**src/rtl/valve_sequencer.sv**
```systemverilog
// Purpose : fetch/decode/execute sequencer driving a 16-bit valve bank from a synchronous program ROM.
// Latency : 2 cycles per instruction (FETCH + EXEC); timed DELAY adds delay*BASE_TICKS*M cycles.
// Backpr. : none; start is ignored while busy, step is honoured only in WAIT_STEP, abort always wins.
//
// Ports:
//   clk, rst_n            clock, asynchronous active-low reset
//   start, abort, step    control pulses (abort > start/step)
//   imem_addr/imem_rdata  program ROM port, data valid one cycle after the address
//   valves                registered valve drive
//   pc                    program counter
//   busy/halted/wait_step registered status
//   done                  one-cycle pulse when HALT executes
module valve_sequencer #(
  parameter int ADDR_W     = 8,
  parameter int BASE_TICKS = 100000
) (
  input  logic              clk,
  input  logic              rst_n,
  input  logic              start,
  input  logic              abort,
  input  logic              step,
  output logic [ADDR_W-1:0] imem_addr,
  input  logic [20:0]       imem_rdata,
  output logic [15:0]       valves,
  output logic [ADDR_W-1:0] pc,
  output logic              busy,
  output logic              halted,
  output logic              wait_step,
  output logic              done
);

  localparam int BW = $clog2(BASE_TICKS);

  typedef enum logic [2:0] {
    S_IDLE,
    S_FETCH,
    S_EXEC,
    S_WAIT_DELAY,
    S_WAIT_STEP,
    S_HALTED
  } state_t;

  state_t            r_state;
  state_t            w_state_nxt;
  logic [ADDR_W-1:0] r_pc;
  logic [ADDR_W-1:0] w_pc_nxt;
  logic [ADDR_W-1:0] w_pc_inc;
  logic [15:0]       r_valves;
  logic [15:0]       w_valves_nxt;
  logic [9:0]        r_remaining;
  logic [9:0]        w_remaining_nxt;
  logic [9:0]        r_decade;
  logic [9:0]        w_decade_nxt;
  logic [9:0]        r_dec_max;
  logic [9:0]        w_dec_max_nxt;
  logic [BW-1:0]     r_base;
  logic [BW-1:0]     w_base_nxt;
  logic              r_busy;
  logic              r_halted;
  logic              r_wait_step;
  logic              r_done;
  logic              w_done_nxt;

  // Instruction fields
  logic [2:0] w_op;
  logic [3:0] w_valve;
  logic [9:0] w_delay;
  logic [2:0] w_unit;
  logic       w_bit0;

  assign w_op     = imem_rdata[20:18];
  assign w_valve  = imem_rdata[17:14];
  assign w_delay  = imem_rdata[13:4];
  assign w_unit   = imem_rdata[3:1];
  assign w_bit0   = imem_rdata[0];
  assign w_pc_inc = r_pc + ADDR_W'(1);

  // Decade terminal count (M-1) per time unit; units above 3 behave like unit 0.
  function automatic logic [9:0] unit_dec_max(input logic [2:0] unit);
    case (unit)
      3'd1:    unit_dec_max = 10'd9;
      3'd2:    unit_dec_max = 10'd99;
      3'd3:    unit_dec_max = 10'd999;
      default: unit_dec_max = 10'd0;
    endcase
  endfunction

  always_comb begin
    w_state_nxt     = r_state;
    w_pc_nxt        = r_pc;
    w_valves_nxt    = r_valves;
    w_remaining_nxt = r_remaining;
    w_decade_nxt    = r_decade;
    w_dec_max_nxt   = r_dec_max;
    w_base_nxt      = r_base;
    w_done_nxt      = 1'b0;

    if (abort) begin
      w_state_nxt     = S_IDLE;
      w_pc_nxt        = '0;
      w_valves_nxt    = '0;
      w_remaining_nxt = '0;
      w_decade_nxt    = '0;
      w_dec_max_nxt   = '0;
      w_base_nxt      = '0;
    end else begin
      case (r_state)
        S_IDLE: begin
          w_pc_nxt = '0;
          if (start) w_state_nxt = S_FETCH;
        end
        S_FETCH: w_state_nxt = S_EXEC;
        S_EXEC: begin
          case (w_op)
            3'b000: begin
              w_state_nxt = S_HALTED;
              w_done_nxt  = 1'b1;
            end
            3'b001: begin
              w_valves_nxt[w_valve] = w_bit0;
              w_pc_nxt              = w_pc_inc;
              w_state_nxt           = S_FETCH;
            end
            3'b010: begin
              if (w_bit0) begin
                w_state_nxt = S_WAIT_STEP;
              end else if (w_delay == 10'd0) begin
                w_pc_nxt    = w_pc_inc;
                w_state_nxt = S_FETCH;
              end else begin
                w_remaining_nxt = w_delay;
                w_decade_nxt    = '0;
                w_base_nxt      = '0;
                w_dec_max_nxt   = unit_dec_max(w_unit);
                w_state_nxt     = S_WAIT_DELAY;
              end
            end
            default: begin
              w_pc_nxt    = w_pc_inc;
              w_state_nxt = S_FETCH;
            end
          endcase
        end
        S_WAIT_DELAY: begin
          if (r_base == BW'(BASE_TICKS - 1)) begin
            w_base_nxt = '0;
            if (r_decade == r_dec_max) begin
              w_decade_nxt    = '0;
              w_remaining_nxt = r_remaining - 10'd1;
              // Last decrement ends the wait; counters are all back at zero.
              if (r_remaining == 10'd1) begin
                w_pc_nxt    = w_pc_inc;
                w_state_nxt = S_FETCH;
              end
            end else begin
              w_decade_nxt = r_decade + 10'd1;
            end
          end else begin
            w_base_nxt = r_base + BW'(1);
          end
        end
        S_WAIT_STEP: begin
          if (step) begin
            w_pc_nxt    = w_pc_inc;
            w_state_nxt = S_FETCH;
          end
        end
        S_HALTED: begin
          if (start) begin
            w_pc_nxt    = '0;
            w_state_nxt = S_FETCH;
          end
        end
        default: w_state_nxt = S_IDLE;
      endcase
    end
  end

  always_ff @(posedge clk or negedge rst_n) begin
    if (!rst_n) r_state <= S_IDLE;
    else        r_state <= w_state_nxt;
  end

  // Status flags are registered from the next state so they line up with r_state.
  always_ff @(posedge clk or negedge rst_n) begin
    if (!rst_n) begin
      r_pc        <= '0;
      r_valves    <= '0;
      r_remaining <= '0;
      r_decade    <= '0;
      r_dec_max   <= '0;
      r_base      <= '0;
      r_busy      <= 1'b0;
      r_halted    <= 1'b0;
      r_wait_step <= 1'b0;
      r_done      <= 1'b0;
    end else begin
      r_pc        <= w_pc_nxt;
      r_valves    <= w_valves_nxt;
      r_remaining <= w_remaining_nxt;
      r_decade    <= w_decade_nxt;
      r_dec_max   <= w_dec_max_nxt;
      r_base      <= w_base_nxt;
      r_busy      <= (w_state_nxt == S_FETCH) || (w_state_nxt == S_EXEC) ||
                     (w_state_nxt == S_WAIT_DELAY) || (w_state_nxt == S_WAIT_STEP);
      r_halted    <= (w_state_nxt == S_HALTED);
      r_wait_step <= (w_state_nxt == S_WAIT_STEP);
      r_done      <= w_done_nxt;
    end
  end

  assign imem_addr = r_pc;
  assign pc        = r_pc;
  assign valves    = r_valves;
  assign busy      = r_busy;
  assign halted    = r_halted;
  assign wait_step = r_wait_step;
  assign done      = r_done;

endmodule
```
**config.mk**
```make
export PLATFORM = ihp-sg13g2
export DESIGN_NAME = valve_sequencer
export DESIGN_NICKNAME = d
export VERILOG_FILES = /design/src/rtl/valve_sequencer.sv
export SDC_FILE = /design/constraint.sdc
export NUM_CORES = 1
export LEC_CHECK = 0
export ABC_AREA = 1
export BUFFER_PORTS_ARGS = -buffer_cell sg13g2_buf_2
export CORE_MARGIN = 22
export CORE_UTILIZATION = 35
export CTS_BUF_LIST = sg13g2_buf_16
export DETAILED_ROUTE_END_ITERATION = 6
export HOLD_SLACK_MARGIN = 0.12
export PLACE_DENSITY_LB_ADDON = 0.25
export SETUP_SLACK_MARGIN = 0.4
export SYNTH_ARGS = -nofsm -noshare
export SYNTH_HDL_FRONTEND = slang
export SYNTH_SLANG_ARGS = --single-unit
export TNS_END_PERCENT = 100
```
**constraint.sdc**
```tcl
create_clock -name clk -period 1.27 [get_ports clk]
set_input_delay 0.254 -clock clk [delete_from_list [all_inputs] [get_ports clk]]
set_output_delay 0.254 -clock clk [all_outputs]
set_load 0.05 [all_outputs]
```
==> reports/metrics.yaml, run 1 <==
portBuffers: 61
wl_metal3_um: 6659
synth_seq_area_share_pct: 47.70
syn2layout_area_growth_pct: 47.06
ys_top_cells_by_count: "89 x nand2_1, 72 x dfrbpq_1, 69 x inv_1, 62 x nor2_1, 39 x o21ai_1"
layout.nets: 769
rows: 38
hpwl_um: 11870
critical_path.reg2reg.startpoint: "r_state[1]"
metal4_length_um: 248
num_io_pins: 62
routed_wl_um: 16260
hold_slack_ns: 0.2505
dr.pass1.iters: 4
ys_warn_count: 1
violations: "fanout limit, setup timing"
slew_violations: 0
cts_buffers: 17
slew_headroom_pct: 82.04
diodes: 0
tritoncts: "done"
yosys.area.top_type: "dfrbpq_1"
ff2ff_path_depth: 12
crit_type: "register to register"
worst-path-buf-inv: 6
ctsLongestPathBuffers: 2
antenna_found_initial: 0
cts_root_buf: "buf_16"
grt_pass1_wl_um: 25570
max_stage_delay_ns: 0.18
end_kind: "register"
reg2reg_slack_ns: -0.07
overflow: 0
drv_fanout: 1
synthCells: 528
syn_area_sq_mm: 0.007395
gp_congestion: 0.5204
worst_path_max_delay_cell: "dfrbpq_2"
synthTopCellsByArea: "dfrbpq_1 48%, nand2_1 8.7%, nor2_1 6.1%"
synth-seq-cells: 72
drt_iter0_drc: 220
worstPathMaxFanout: 3
ant_nets: 0
cap_violations: 0
synth_cell_type_count: 29
htree_num_levels: 4
core_area_sq_mm: 0.02082
die-area_sq_mm: 0.03586
post-route-util_pct: 52.23
syn_area_per_cell_sq_um: 14.01
wl_metal2_um: 9349
clkLatencyLatePin_ns: 0.21
holdCritPathClass: "input port to asynchronous set/reset pin"
taps: 0
critPathLaunchType: "register"
vias_per_cell: 5.397
synth.most_common_cell: "nand2_1"
vdd_drop_max_v: 0.01104
num_vias: 4080
required_ns: 1.35
grt_max_degree: 17
fin_crit_sh_pct: 105.4
critPathTopFamily: "simple AND/OR/NAND/NOR gates"
cp_data_arrival_time_ns: 1.42
nFillCells: 1221
timing.final.ws_setup_ns: -0.06909
synth_nets: 554
top_layer_used: "Metal4"
path_cells: "inv_2, nor2_2, inv_2, nor2_2, nand3_1, buf_1, buf_1, buf_1, nor2_2, nand3_1, buf_1, o21ai_1"
ys.flop_type: "dfrbpq_1"
start_util_pct: 35.52
wl_per_cell_um: 21.50
worst_pin_slew_ns: 0.4504
status: "finished, violations left"
setup_violations: 29
path_clk_slew_ns: 0.02
p_leak_nw: 698.8
synth_top_area_share_pct: 47.70
drc: 0
dieHeight_um: 189.4
fin_skew_ns: 0.004914
die_w_um: 189.4
period_needed_ns: 1.339
drive_gt1_share_pct: 36.51
fmax_mhz: 746.8
cellPowerDensity_mw_per_mm2: 612.4
rsz0062_at_grt: "true"
grt.total_usage_pct: 6.061
cpMostUsedCell: "buf_1"
grt_pass1_vias: 4174
cts_num_sinks: 72
hold_viol: 0
worstReg2RegEnd: "r_dec_max[6]"
## sequential cells by signal, summed over array words and instances (netlist names), 3 cells and up
signal	count
imem_addr	8
r_decade	10
r_remaining	10
r_dec_max	4
valves	16
r_base	17
r_state	3
## worst register-to-register path: cells and delay by family (launching register included)
family          cells  stage delay [ns]
buf+inv             6             0.43
simple gates        5             0.55
flops               1             0.18
compound gates      1             0.04
## per-stage QoR
step / setup TNS, ns / power, mW / worst slack (ns) / cell area [sq um] / instances
6_report: -0.6873 / 6.661 / -0.06909 / 10880 / 756
5_1_grt: -4.841 / 6.847 / -0.1564 / 10880 / 756
4_1_cts: -0.1111 / 6.612 / -0.01658 / 10330 / 736
3_5_place_dp: -1.193 / 3.702 / -0.1366 / 8577 / 668
3_3_place_gp: -0.3607 / 3.697 / -0.08500 / 8577 / 668
2_1_floorplan: 0 / 3.510 / 0.09277 / 7495 / 528
## placed cells by master, fill, tap and decap left out, types with 3 or more instances in the layout
cell type | Yosys | layout
nand2_1 | 89 | 47
nand2b_1 | 7 | 7
buf_16 | 0 | 23
nand3_1 | 37 | 37
nor3_2 | 4 | 13
nand4_1 | 4 | 4
nor2_1 | 62 | 32
nor2b_2 | 2 | 5
nor2b_1 | 11 | 8
nand3b_1 | 3 | 3
inv_1 | 69 | 67
a22oi_1 | 9 | 9
buf_1 | 13 | 118
a21oi_1 | 36 | 22
a21oi_2 | 0 | 14
nand2_2 | 9 | 51
xnor2_1 | 7 | 7
nor2_2 | 10 | 40
nor3_1 | 21 | 12
buf_8 | 7 | 28
o21ai_1 | 39 | 39
xor2_1 | 3 | 3
dfrbpq_2 | 0 | 13
dfrbpq_1 | 72 | 59
inv_2 | 3 | 17
buf_2 | 2 | 64
## where the power goes
part / switching, mW / total, mW / internal, mW
registers: 0.0435 / 3.23 / 3.18
clock network: 0.828 / 2.79 / 1.96
logic: 0.340 / 0.642 / 0.301
## repair_timing
item,4_1_cts,5_1_grt
setup endpoints to repair,81,77
pin swaps,41,33
setup buffers,36,20
gates cloned,0,0
hold endpoints to repair,0,0
gates resized for setup,119,62
hold buffers,0,0
## worst max-delay path by stage
| stage | end | cells after the start | slack (ns) | start |
|---|---|---|---|---|
| after global routing | r_dec_max[6] | 12 | -0.16 | r_state[1] |
| after global placement | r_dec_max[8] | 10 | -0.08 | imem_rdata[8] |
| after CTS | r_remaining[0] | 9 | -0.02 | r_base[9] |
| after floorplan | imem_addr[7] | 11 | 0.09 | imem_addr[0] |
| after detailed placement | r_dec_max[8] | 9 | -0.14 | imem_rdata[4] |
| final | r_dec_max[6] | 12 | -0.07 | r_state[1] |
## layout make-up
class | count | area, sq um | share of cell area, %
repair buffers | 218 | 2399 | 22.06
clock buffers | 17 | 771.1 | 7.090
clock inverters | 15 | 81.65 | 0.7508
multi-input cells | 362 | 3620 | 33.28
flip-flops and latches | 72 | 3551 | 32.65
inverters | 72 | 453.6 | 4.171
## routing by layer
layer   track usage, %  vias to the layer above
Metal5               0                        -
Metal2           15.78                     1801
Metal1               -                     2208
Metal3           9.217                       71
Metal4               0                        0
## logic make-up after synthesis
group                  synth area share [%]
XOR/XNOR                              1.963
flip-flops                            47.70
AO/OA/AOI/OAI                         10.69
AND/OR/NAND/NOR                       30.52
buffers and inverters                 9.127
(Power assumes the default switching activity.)
==> run 2: changes to the inputs <==
--- a/config.mk
+++ b/config.mk
@@ -13,6 +13,7 @@
 export DETAILED_ROUTE_END_ITERATION = 6
 export HOLD_SLACK_MARGIN = 0.12
 export PLACE_DENSITY_LB_ADDON = 0.25
+export RECOVER_POWER = 100
 export SETUP_SLACK_MARGIN = 0.4
 export SYNTH_ARGS = -nofsm -noshare
 export SYNTH_HDL_FRONTEND = slang
==> run 2 against run 1 <==
The flow still finishes with violations (fanout limit, setup timing). Register-to-register slack is essentially flat. Critical path depth is the same. Sequential power is essentially flat. Clock power is essentially flat. Clock skew is essentially flat. Maximum frequency shrank 0.34%. Via count grew 0.12%. Sequential cell count is the same. Sequential share of layout area grew 0.58 points. Largest power group unchanged.
==> reports/metrics.yaml, run 2 (synthesis results as in run 1) <==
status: "finished, violations left"  # unchanged
violations: "fanout limit, setup timing"  # unchanged
layout_commonest_cell: "buf_1"  # unchanged
grt_pass1_wl_um: 25570  # unchanged
core_area_sq_mm: 0.02082  # unchanged
p_sw_share_pct: 18.20  # about the same
path_clk_slew_ns: 0.02  # about the same
htree_num_levels: 4  # unchanged
grt_pass1_vias: 4174  # unchanged
num_vias: 4085  # was 4080
vias_per_cell: 5.403  # was 5.397
tritoncts: "done"  # unchanged
worstPathMaxFanout: 3  # unchanged
period_needed_ns: 1.344  # was 1.339 ns
ant_nets: 0  # unchanged
combPwrFrac_pct: 9.4  # was 9.6%
routed_wl_um: 16230  # was 16260 um
drt_iter0_drc: 217  # was 220
cts_buffers: 17  # unchanged
seq_area_sq_mm: 0.003542  # was 0.003551 sq mm
grt.total_usage_pct: 6.061  # unchanged
ff2ff_path_depth: 12  # unchanged
power_switching_mw: 1.209  # was 1.212 mW
dpl.cell_count: 668  # unchanged
worst_pin_slew_ns: 0.4457  # was 0.4504 ns
critPathLaunch: "r_state[1]"  # unchanged
die-area_sq_mm: 0.03586  # unchanged
hold_viol: 0  # unchanged
drive_gt1_share_pct: 31.22  # was 36.51%
slew_violations: 0  # unchanged
nFillCells: 1257  # was 1221
worstReg2RegEnd: "r_dec_max[6]"  # unchanged
setup_violations: 27  # was 29
slew_headroom_pct: 82.23  # was 82.04%
start_util_pct: 35.52  # unchanged
cap_violations: 0  # unchanged
diodes: 0  # unchanged
critPathLaunchType: "register"  # unchanged
holdCritPathClass: "input port to asynchronous set/reset pin"  # unchanged
largest_reg_flops: 17  # unchanged
wl_per_cell_um: 21.46  # was 21.50 um
vdd_drop_max_v: 0.01496  # was 0.01104 V
final_cell_mix: "153 x buf_1, 67 x inv_1, 64 x dfrbpq_1"  # was 118 x buf_1, 67 x inv_1, 64 x buf_2
die_w_um: 189.4  # unchanged
fmax_mhz: 744.2  # was 746.8 MHz
critPathCapture: "r_dec_max[6]"  # unchanged
grt_max_degree: 17  # unchanged
ctsLongestPathBuffers: 2  # unchanged
drv_fanout: 1  # unchanged
layout.nets: 769  # unchanged
seq_power_share_pct: 48.5  # was 48.4%
end_kind: "register"  # unchanged
required_ns: 1.35  # about the same
clkLatencyLatePin_ns: 0.21  # about the same
cellPowerDensity_mw_per_mm2: 623.2  # was 612.4 mW/mm^2
critical_path.reg2reg.startpoint: "r_state[1]"  # unchanged
crit_type: "register to register"  # unchanged
setup_tns_ns: -0.7375  # was -0.6873 ns
antenna_found_initial: 0  # unchanged
fin_crit_sh_pct: 105.8  # was 105.4%
dr.pass1.iters: 4  # unchanged
fin_cells: 756  # unchanged
drc: 0  # unchanged
hpwl_um: 11870  # unchanged
multi_input_area_sq_mm: 0.003620  # unchanged
timing.final.ws_setup_ns: -0.07366  # was -0.06909 ns
gp_congestion: 0.5204  # unchanged
syn2layout_area_growth_pct: 44.11  # was 47.06%
overflow: 0  # unchanged
p_leak_nw: 699.6  # was 698.8 nW
portBuffers: 61  # unchanged
clock_power_share_pct: 42.0  # was 41.9%
fin_skew_ns: 0.004788  # was 0.004914 ns
cp_data_arrival_time_ns: 1.43  # was 1.42 ns
rsz0062_at_grt: "true"  # unchanged
cts_num_sinks: 72  # unchanged
intPower_mw: 5.432  # was 5.448 mW
top_register: "r_base"  # unchanged
reg2reg_slack_ns: -0.07  # about the same
rows: 38  # unchanged
taps: 0  # unchanged
dieHeight_um: 189.4  # unchanged
num_io_pins: 62  # unchanged
cts_root_buf: "buf_16"  # unchanged
-- run 2: changes by cell type in the layout (fill, tap and decap cells not counted) --
cell	change
buf_1	+35
buf_2	-25
buf_8	-10
dfrbpq_1	+5
dfrbpq_2	-5
-- run 2: critical path, stage by stage (launching register included) --
cell,delay [ns]
dfrbpq_2,0.18
inv_2,0.03
nor2_2,0.07
inv_2,0.05
nor2_2,0.05
nand3_1,0.15
buf_1,0.11
buf_1,0.07
buf_1,0.08
nor2_2,0.12
nand3_1,0.16
buf_1,0.11
o21ai_1,0.04
-- run 2: what timing repair did --
action	in CTS	in global routing
hold buffers	0	0
setup buffers	36	20
endpoints found under the hold margin	0	0
pin swaps	41	33
gates resized for setup	119	62
setup endpoints to repair	81	77
-- run 2: worst min-delay path by stage --
stage,slack [ns],startpoint,endpoint
after floorplan,0.27,r_remaining[8],r_remaining[8]
after global placement,0.28,r_remaining[8],r_remaining[8]
after detailed placement,0.29,r_remaining[8],r_remaining[8]
after CTS,0.22,imem_rdata[1],r_dec_max[8]
after global routing,0.24,imem_rdata[1],r_dec_max[8]
final,0.25,rst_n,imem_addr[1]
-- run 2: power groups by stage --
stage / combinational, mW / clock [mW] / sequential, mW
2_1_floorplan: 0.256 / 0 / 3.25
6_report: 0.625 / 2.79 / 3.22
3_3_place_gp: 0.454 / 0 / 3.24
4_1_cts: 0.557 / 2.83 / 3.22
3_5_place_dp: 0.459 / 0 / 3.24
5_1_grt: 0.683 / 2.92 / 3.23
-- run 2: layer usage --
layer | track usage (%) | routed length [um]
Metal2 | 15.78 | 9370
Metal3 | 9.217 | 6668
Metal4 | 0 | 186
Metal5 | 0 | 0
-- run 2: stage by stage --
stage	hold slack (ns)	instance area, sq um	utilization [%]	worst slack [ns]	total power [mW]
finish	0.2503	10660	51.19	-0.07366	6.642
global route	0.2431	10660	51.19	-0.1564	6.829
CTS	0.2220	10330	49.59	-0.01658	6.612
global placement	0.2800	8577	41.19	-0.08500	3.697
floorplan	0.2673	7495	-	0.09277	3.510
detailed placement	0.2913	8577	41.19	-0.1366	3.702
-- run 2: layout make-up --
cell class              instances  area share, %
inverters                      72          4.256
flip-flops and latches         72          33.23
clock buffers                  17          7.235
repair buffers                218          20.55
clock inverters                15         0.7661
multi-input cells             362          33.96
==> run 3: changes to the inputs <==
--- a/config.mk
+++ b/config.mk
@@ -6,15 +6,15 @@
 export NUM_CORES = 1
 export LEC_CHECK = 0
 export ABC_AREA = 1
-export BUFFER_PORTS_ARGS = -buffer_cell sg13g2_buf_2
 export CORE_MARGIN = 22
 export CORE_UTILIZATION = 35
 export CTS_BUF_LIST = sg13g2_buf_16
 export DETAILED_ROUTE_END_ITERATION = 6
-export HOLD_SLACK_MARGIN = 0.12
+export DONT_BUFFER_PORTS = 1
 export PLACE_DENSITY_LB_ADDON = 0.25
 export RECOVER_POWER = 100
 export SETUP_SLACK_MARGIN = 0.4
+export SLEW_MARGIN = 20
 export SYNTH_ARGS = -nofsm -noshare
 export SYNTH_HDL_FRONTEND = slang
 export SYNTH_SLANG_ARGS = --single-unit
==> run 3 against run 2 <==
The flow still finishes with violations (fanout limit, setup timing). Count of clock-buffer cells in the layout unchanged. Critical path type unchanged. First-iteration DRC count down 35%. Cell area down 10%.
==> reports/metrics.yaml, run 3 (synthesis results as in run 1) <==
worstPathMaxFanout: 4  # was 3
die-area_sq_mm: 0.03586  # unchanged
required_ns: 1.36  # was 1.35 ns
timing.final.ws_setup_ns: -0.03669  # was -0.07366 ns
ff2ff_path_depth: 10  # was 12
top_register: "r_base"  # unchanged
taps: 0  # unchanged
post-route-util_pct: 45.88  # was 51.19%
setup_tns_ns: -0.1934  # was -0.7375 ns
cap_violations: 0  # unchanged
slew_violations: 0  # unchanged
grt_max_degree: 73  # was 17
worst_pin_slew_ns: 0.4795  # was 0.4457 ns
min_from: "abort"
wl_per_cell_um: 22.21  # was 21.46 um
setup_violations: 11  # was 27
reg2reg_slack_ns: -0.04  # was -0.07 ns
drive_gt1_share_pct: 24.29  # was 31.22%
holdCritPathClass: "input port to register"  # was input port to asynchronous set/reset pin
portBuffers: 0  # was 61
critical_path.reg2reg.startpoint: "r_state[0]"  # was r_state[1]
layout.nets: 684  # was 769
drt_iter0_drc: 141  # was 217
p_leak_nw: 758.3  # was 699.6 nW
seq_area_sq_mm: 0.003540  # was 0.003542 sq mm
antenna_found_initial: 0  # unchanged
htree_num_levels: 4  # unchanged
overflow: 0  # unchanged
whs_path_depth: 1
start_util_pct: 35.52  # unchanged
rows: 38  # unchanged
hold_viol: 0  # unchanged
gp_congestion: 0.5089  # was 0.5204
nFillCells: 1268  # was 1257
syn2layout_area_growth_pct: 29.17  # was 44.11%
worst-path-buf-inv: 2  # was 6
crit_type: "register to register"  # unchanged
final_cell_mix: "98 x buf_1, 70 x inv_1, 68 x nand2_1"  # was 153 x buf_1, 67 x inv_1, 64 x dfrbpq_1
dr.pass1.iters: 4  # unchanged
drc: 0  # unchanged
cp_data_arrival_time_ns: 1.40  # was 1.43 ns
violations: "fanout limit, setup timing"  # unchanged
path_clk_slew_ns: 0.02  # about the same
clkLatencyLatePin_ns: 0.21  # about the same
path_cells: "inv_1, nor2_1, nor2_2, nand2_2, buf_8, nand3_1, nor2b_2, nand2_2, nand2_2, nor2b_1"  # was inv_2, nor2_2, inv_2, nor2_2, nand3_1, buf_1, buf_1, buf_1, nor2_2, nand3_1, buf_1, o21ai_1
worst_path_max_delay_cell: "dfrbpq_1"  # was dfrbpq_2
cts_num_sinks: 72  # unchanged
max_stage_delay_ns: 0.21  # was 0.18 ns
rsz0062_at_grt: "true"  # unchanged
multi_input_area_sq_mm: 0.003478  # was 0.003620 sq mm
layout_commonest_cell: "buf_1"  # unchanged
ant_nets: 0  # unchanged
worstReg2RegEnd: "r_base[12]"  # was r_dec_max[6]
ctsLongestPathBuffers: 2  # unchanged
post-place-ws_ns: -0.07573  # was -0.1366 ns
vias_per_cell: 5.511  # was 5.403
dieHeight_um: 189.4  # unchanged
critPathLaunchType: "register"  # unchanged
period_needed_ns: 1.307  # was 1.344 ns
tritoncts: "done"  # unchanged
diodes: 0  # unchanged
cellPowerDensity_mw_per_mm2: 676.0  # was 623.2 mW/mm^2
min_to: "r_state[0]"
fin_skew_ns: 0.003805  # was 0.004788 ns
status: "finished, violations left"  # unchanged
routed_wl_um: 14900  # was 16230 um
largest_reg_flops: 17  # unchanged
grt_pass1_wl_um: 23640  # was 25570 um
num_io_pins: 62  # unchanged
end_kind: "register"  # unchanged
num_vias: 3698  # was 4085
critPathTopFamily: "simple AND/OR/NAND/NOR gates"  # unchanged
die_w_um: 189.4  # unchanged
fmax_mhz: 765.3  # was 744.2 MHz
drv_fanout: 1  # unchanged
ctsHoldBuffers: 0  # unchanged
cpMostUsedCell: "nand2_2"  # was buf_1
hpwl_um: 10580  # was 11870 um
power.total_mw: 6.458  # was 6.642 mW
core_area_sq_mm: 0.02082  # unchanged
grt_pass1_vias: 3827  # was 4174
fin_crit_sh_pct: 102.9  # was 105.8%
vdd_drop_max_v: 0.03130  # was 0.01496 V
cts_buffers: 17  # unchanged
grt.total_usage_pct: 5.639  # was 6.061%
cts_root_buf: "buf_16"  # unchanged
slew_headroom_pct: 80.88  # was 82.23%
[run 3: power by group]
part / switching [mW] / internal, mW / total [mW]
registers: 0.0546 / 3.18 / 3.24
clock network: 0.814 / 1.96 / 2.78
logic: 0.241 / 0.202 / 0.443
[run 3: layout make-up]
class,instances,share of cell area (%)
clock inverters,15,0.8547
flip-flops and latches,72,37.06
inverters,72,4.786
multi-input cells,362,36.41
clock buffers,17,8.072
repair buffers,133,12.82
[run 3: worst max path at each step]
stage / start / end / slack (ns) / depth (start not counted)
final: r_state[0] / r_base[12] / -0.04 / 10
after CTS: r_base[9] / imem_addr[1] / -0.03 / 10
after global routing: r_base[8] / r_remaining[5] / -0.17 / 12
after global placement: r_base[9] / imem_addr[5] / -0.06 / 9
after detailed placement: r_base[9] / imem_addr[1] / -0.08 / 10
after floorplan: imem_addr[0] / imem_addr[7] / 0.09 / 11
[run 3: per-stage QoR]
step | hold slack, ns | std cells | instance area, sq um
floorplan | 0.2673 | 528 | 7495
global placement | 0.2795 | 576 | 7744
detailed placement | 0.2822 | 576 | 7744
CTS | 0.09873 | 654 | 9411
global route | 0.09864 | 671 | 9553
finish | 0.1059 | 671 | 9553
[run 3: routing by layer]
| metal | vias to the layer above | global-route usage, % | routed length [um] |
|---|---|---|---|
| Metal5 | - | 0 | 0 |
| Metal4 | 0 | 0 | 157 |
| Metal3 | 43 | 9.016 | 6310 |
| Metal2 | 1627 | 14.11 | 8435 |
| Metal1 | 2028 | - | - |
[run 3: timing repair]
item                                    CTS  global route
setup buffers                            46            17
gates resized for setup                  88            33
endpoints found under the setup margin   87            79
pin swaps                                25            26
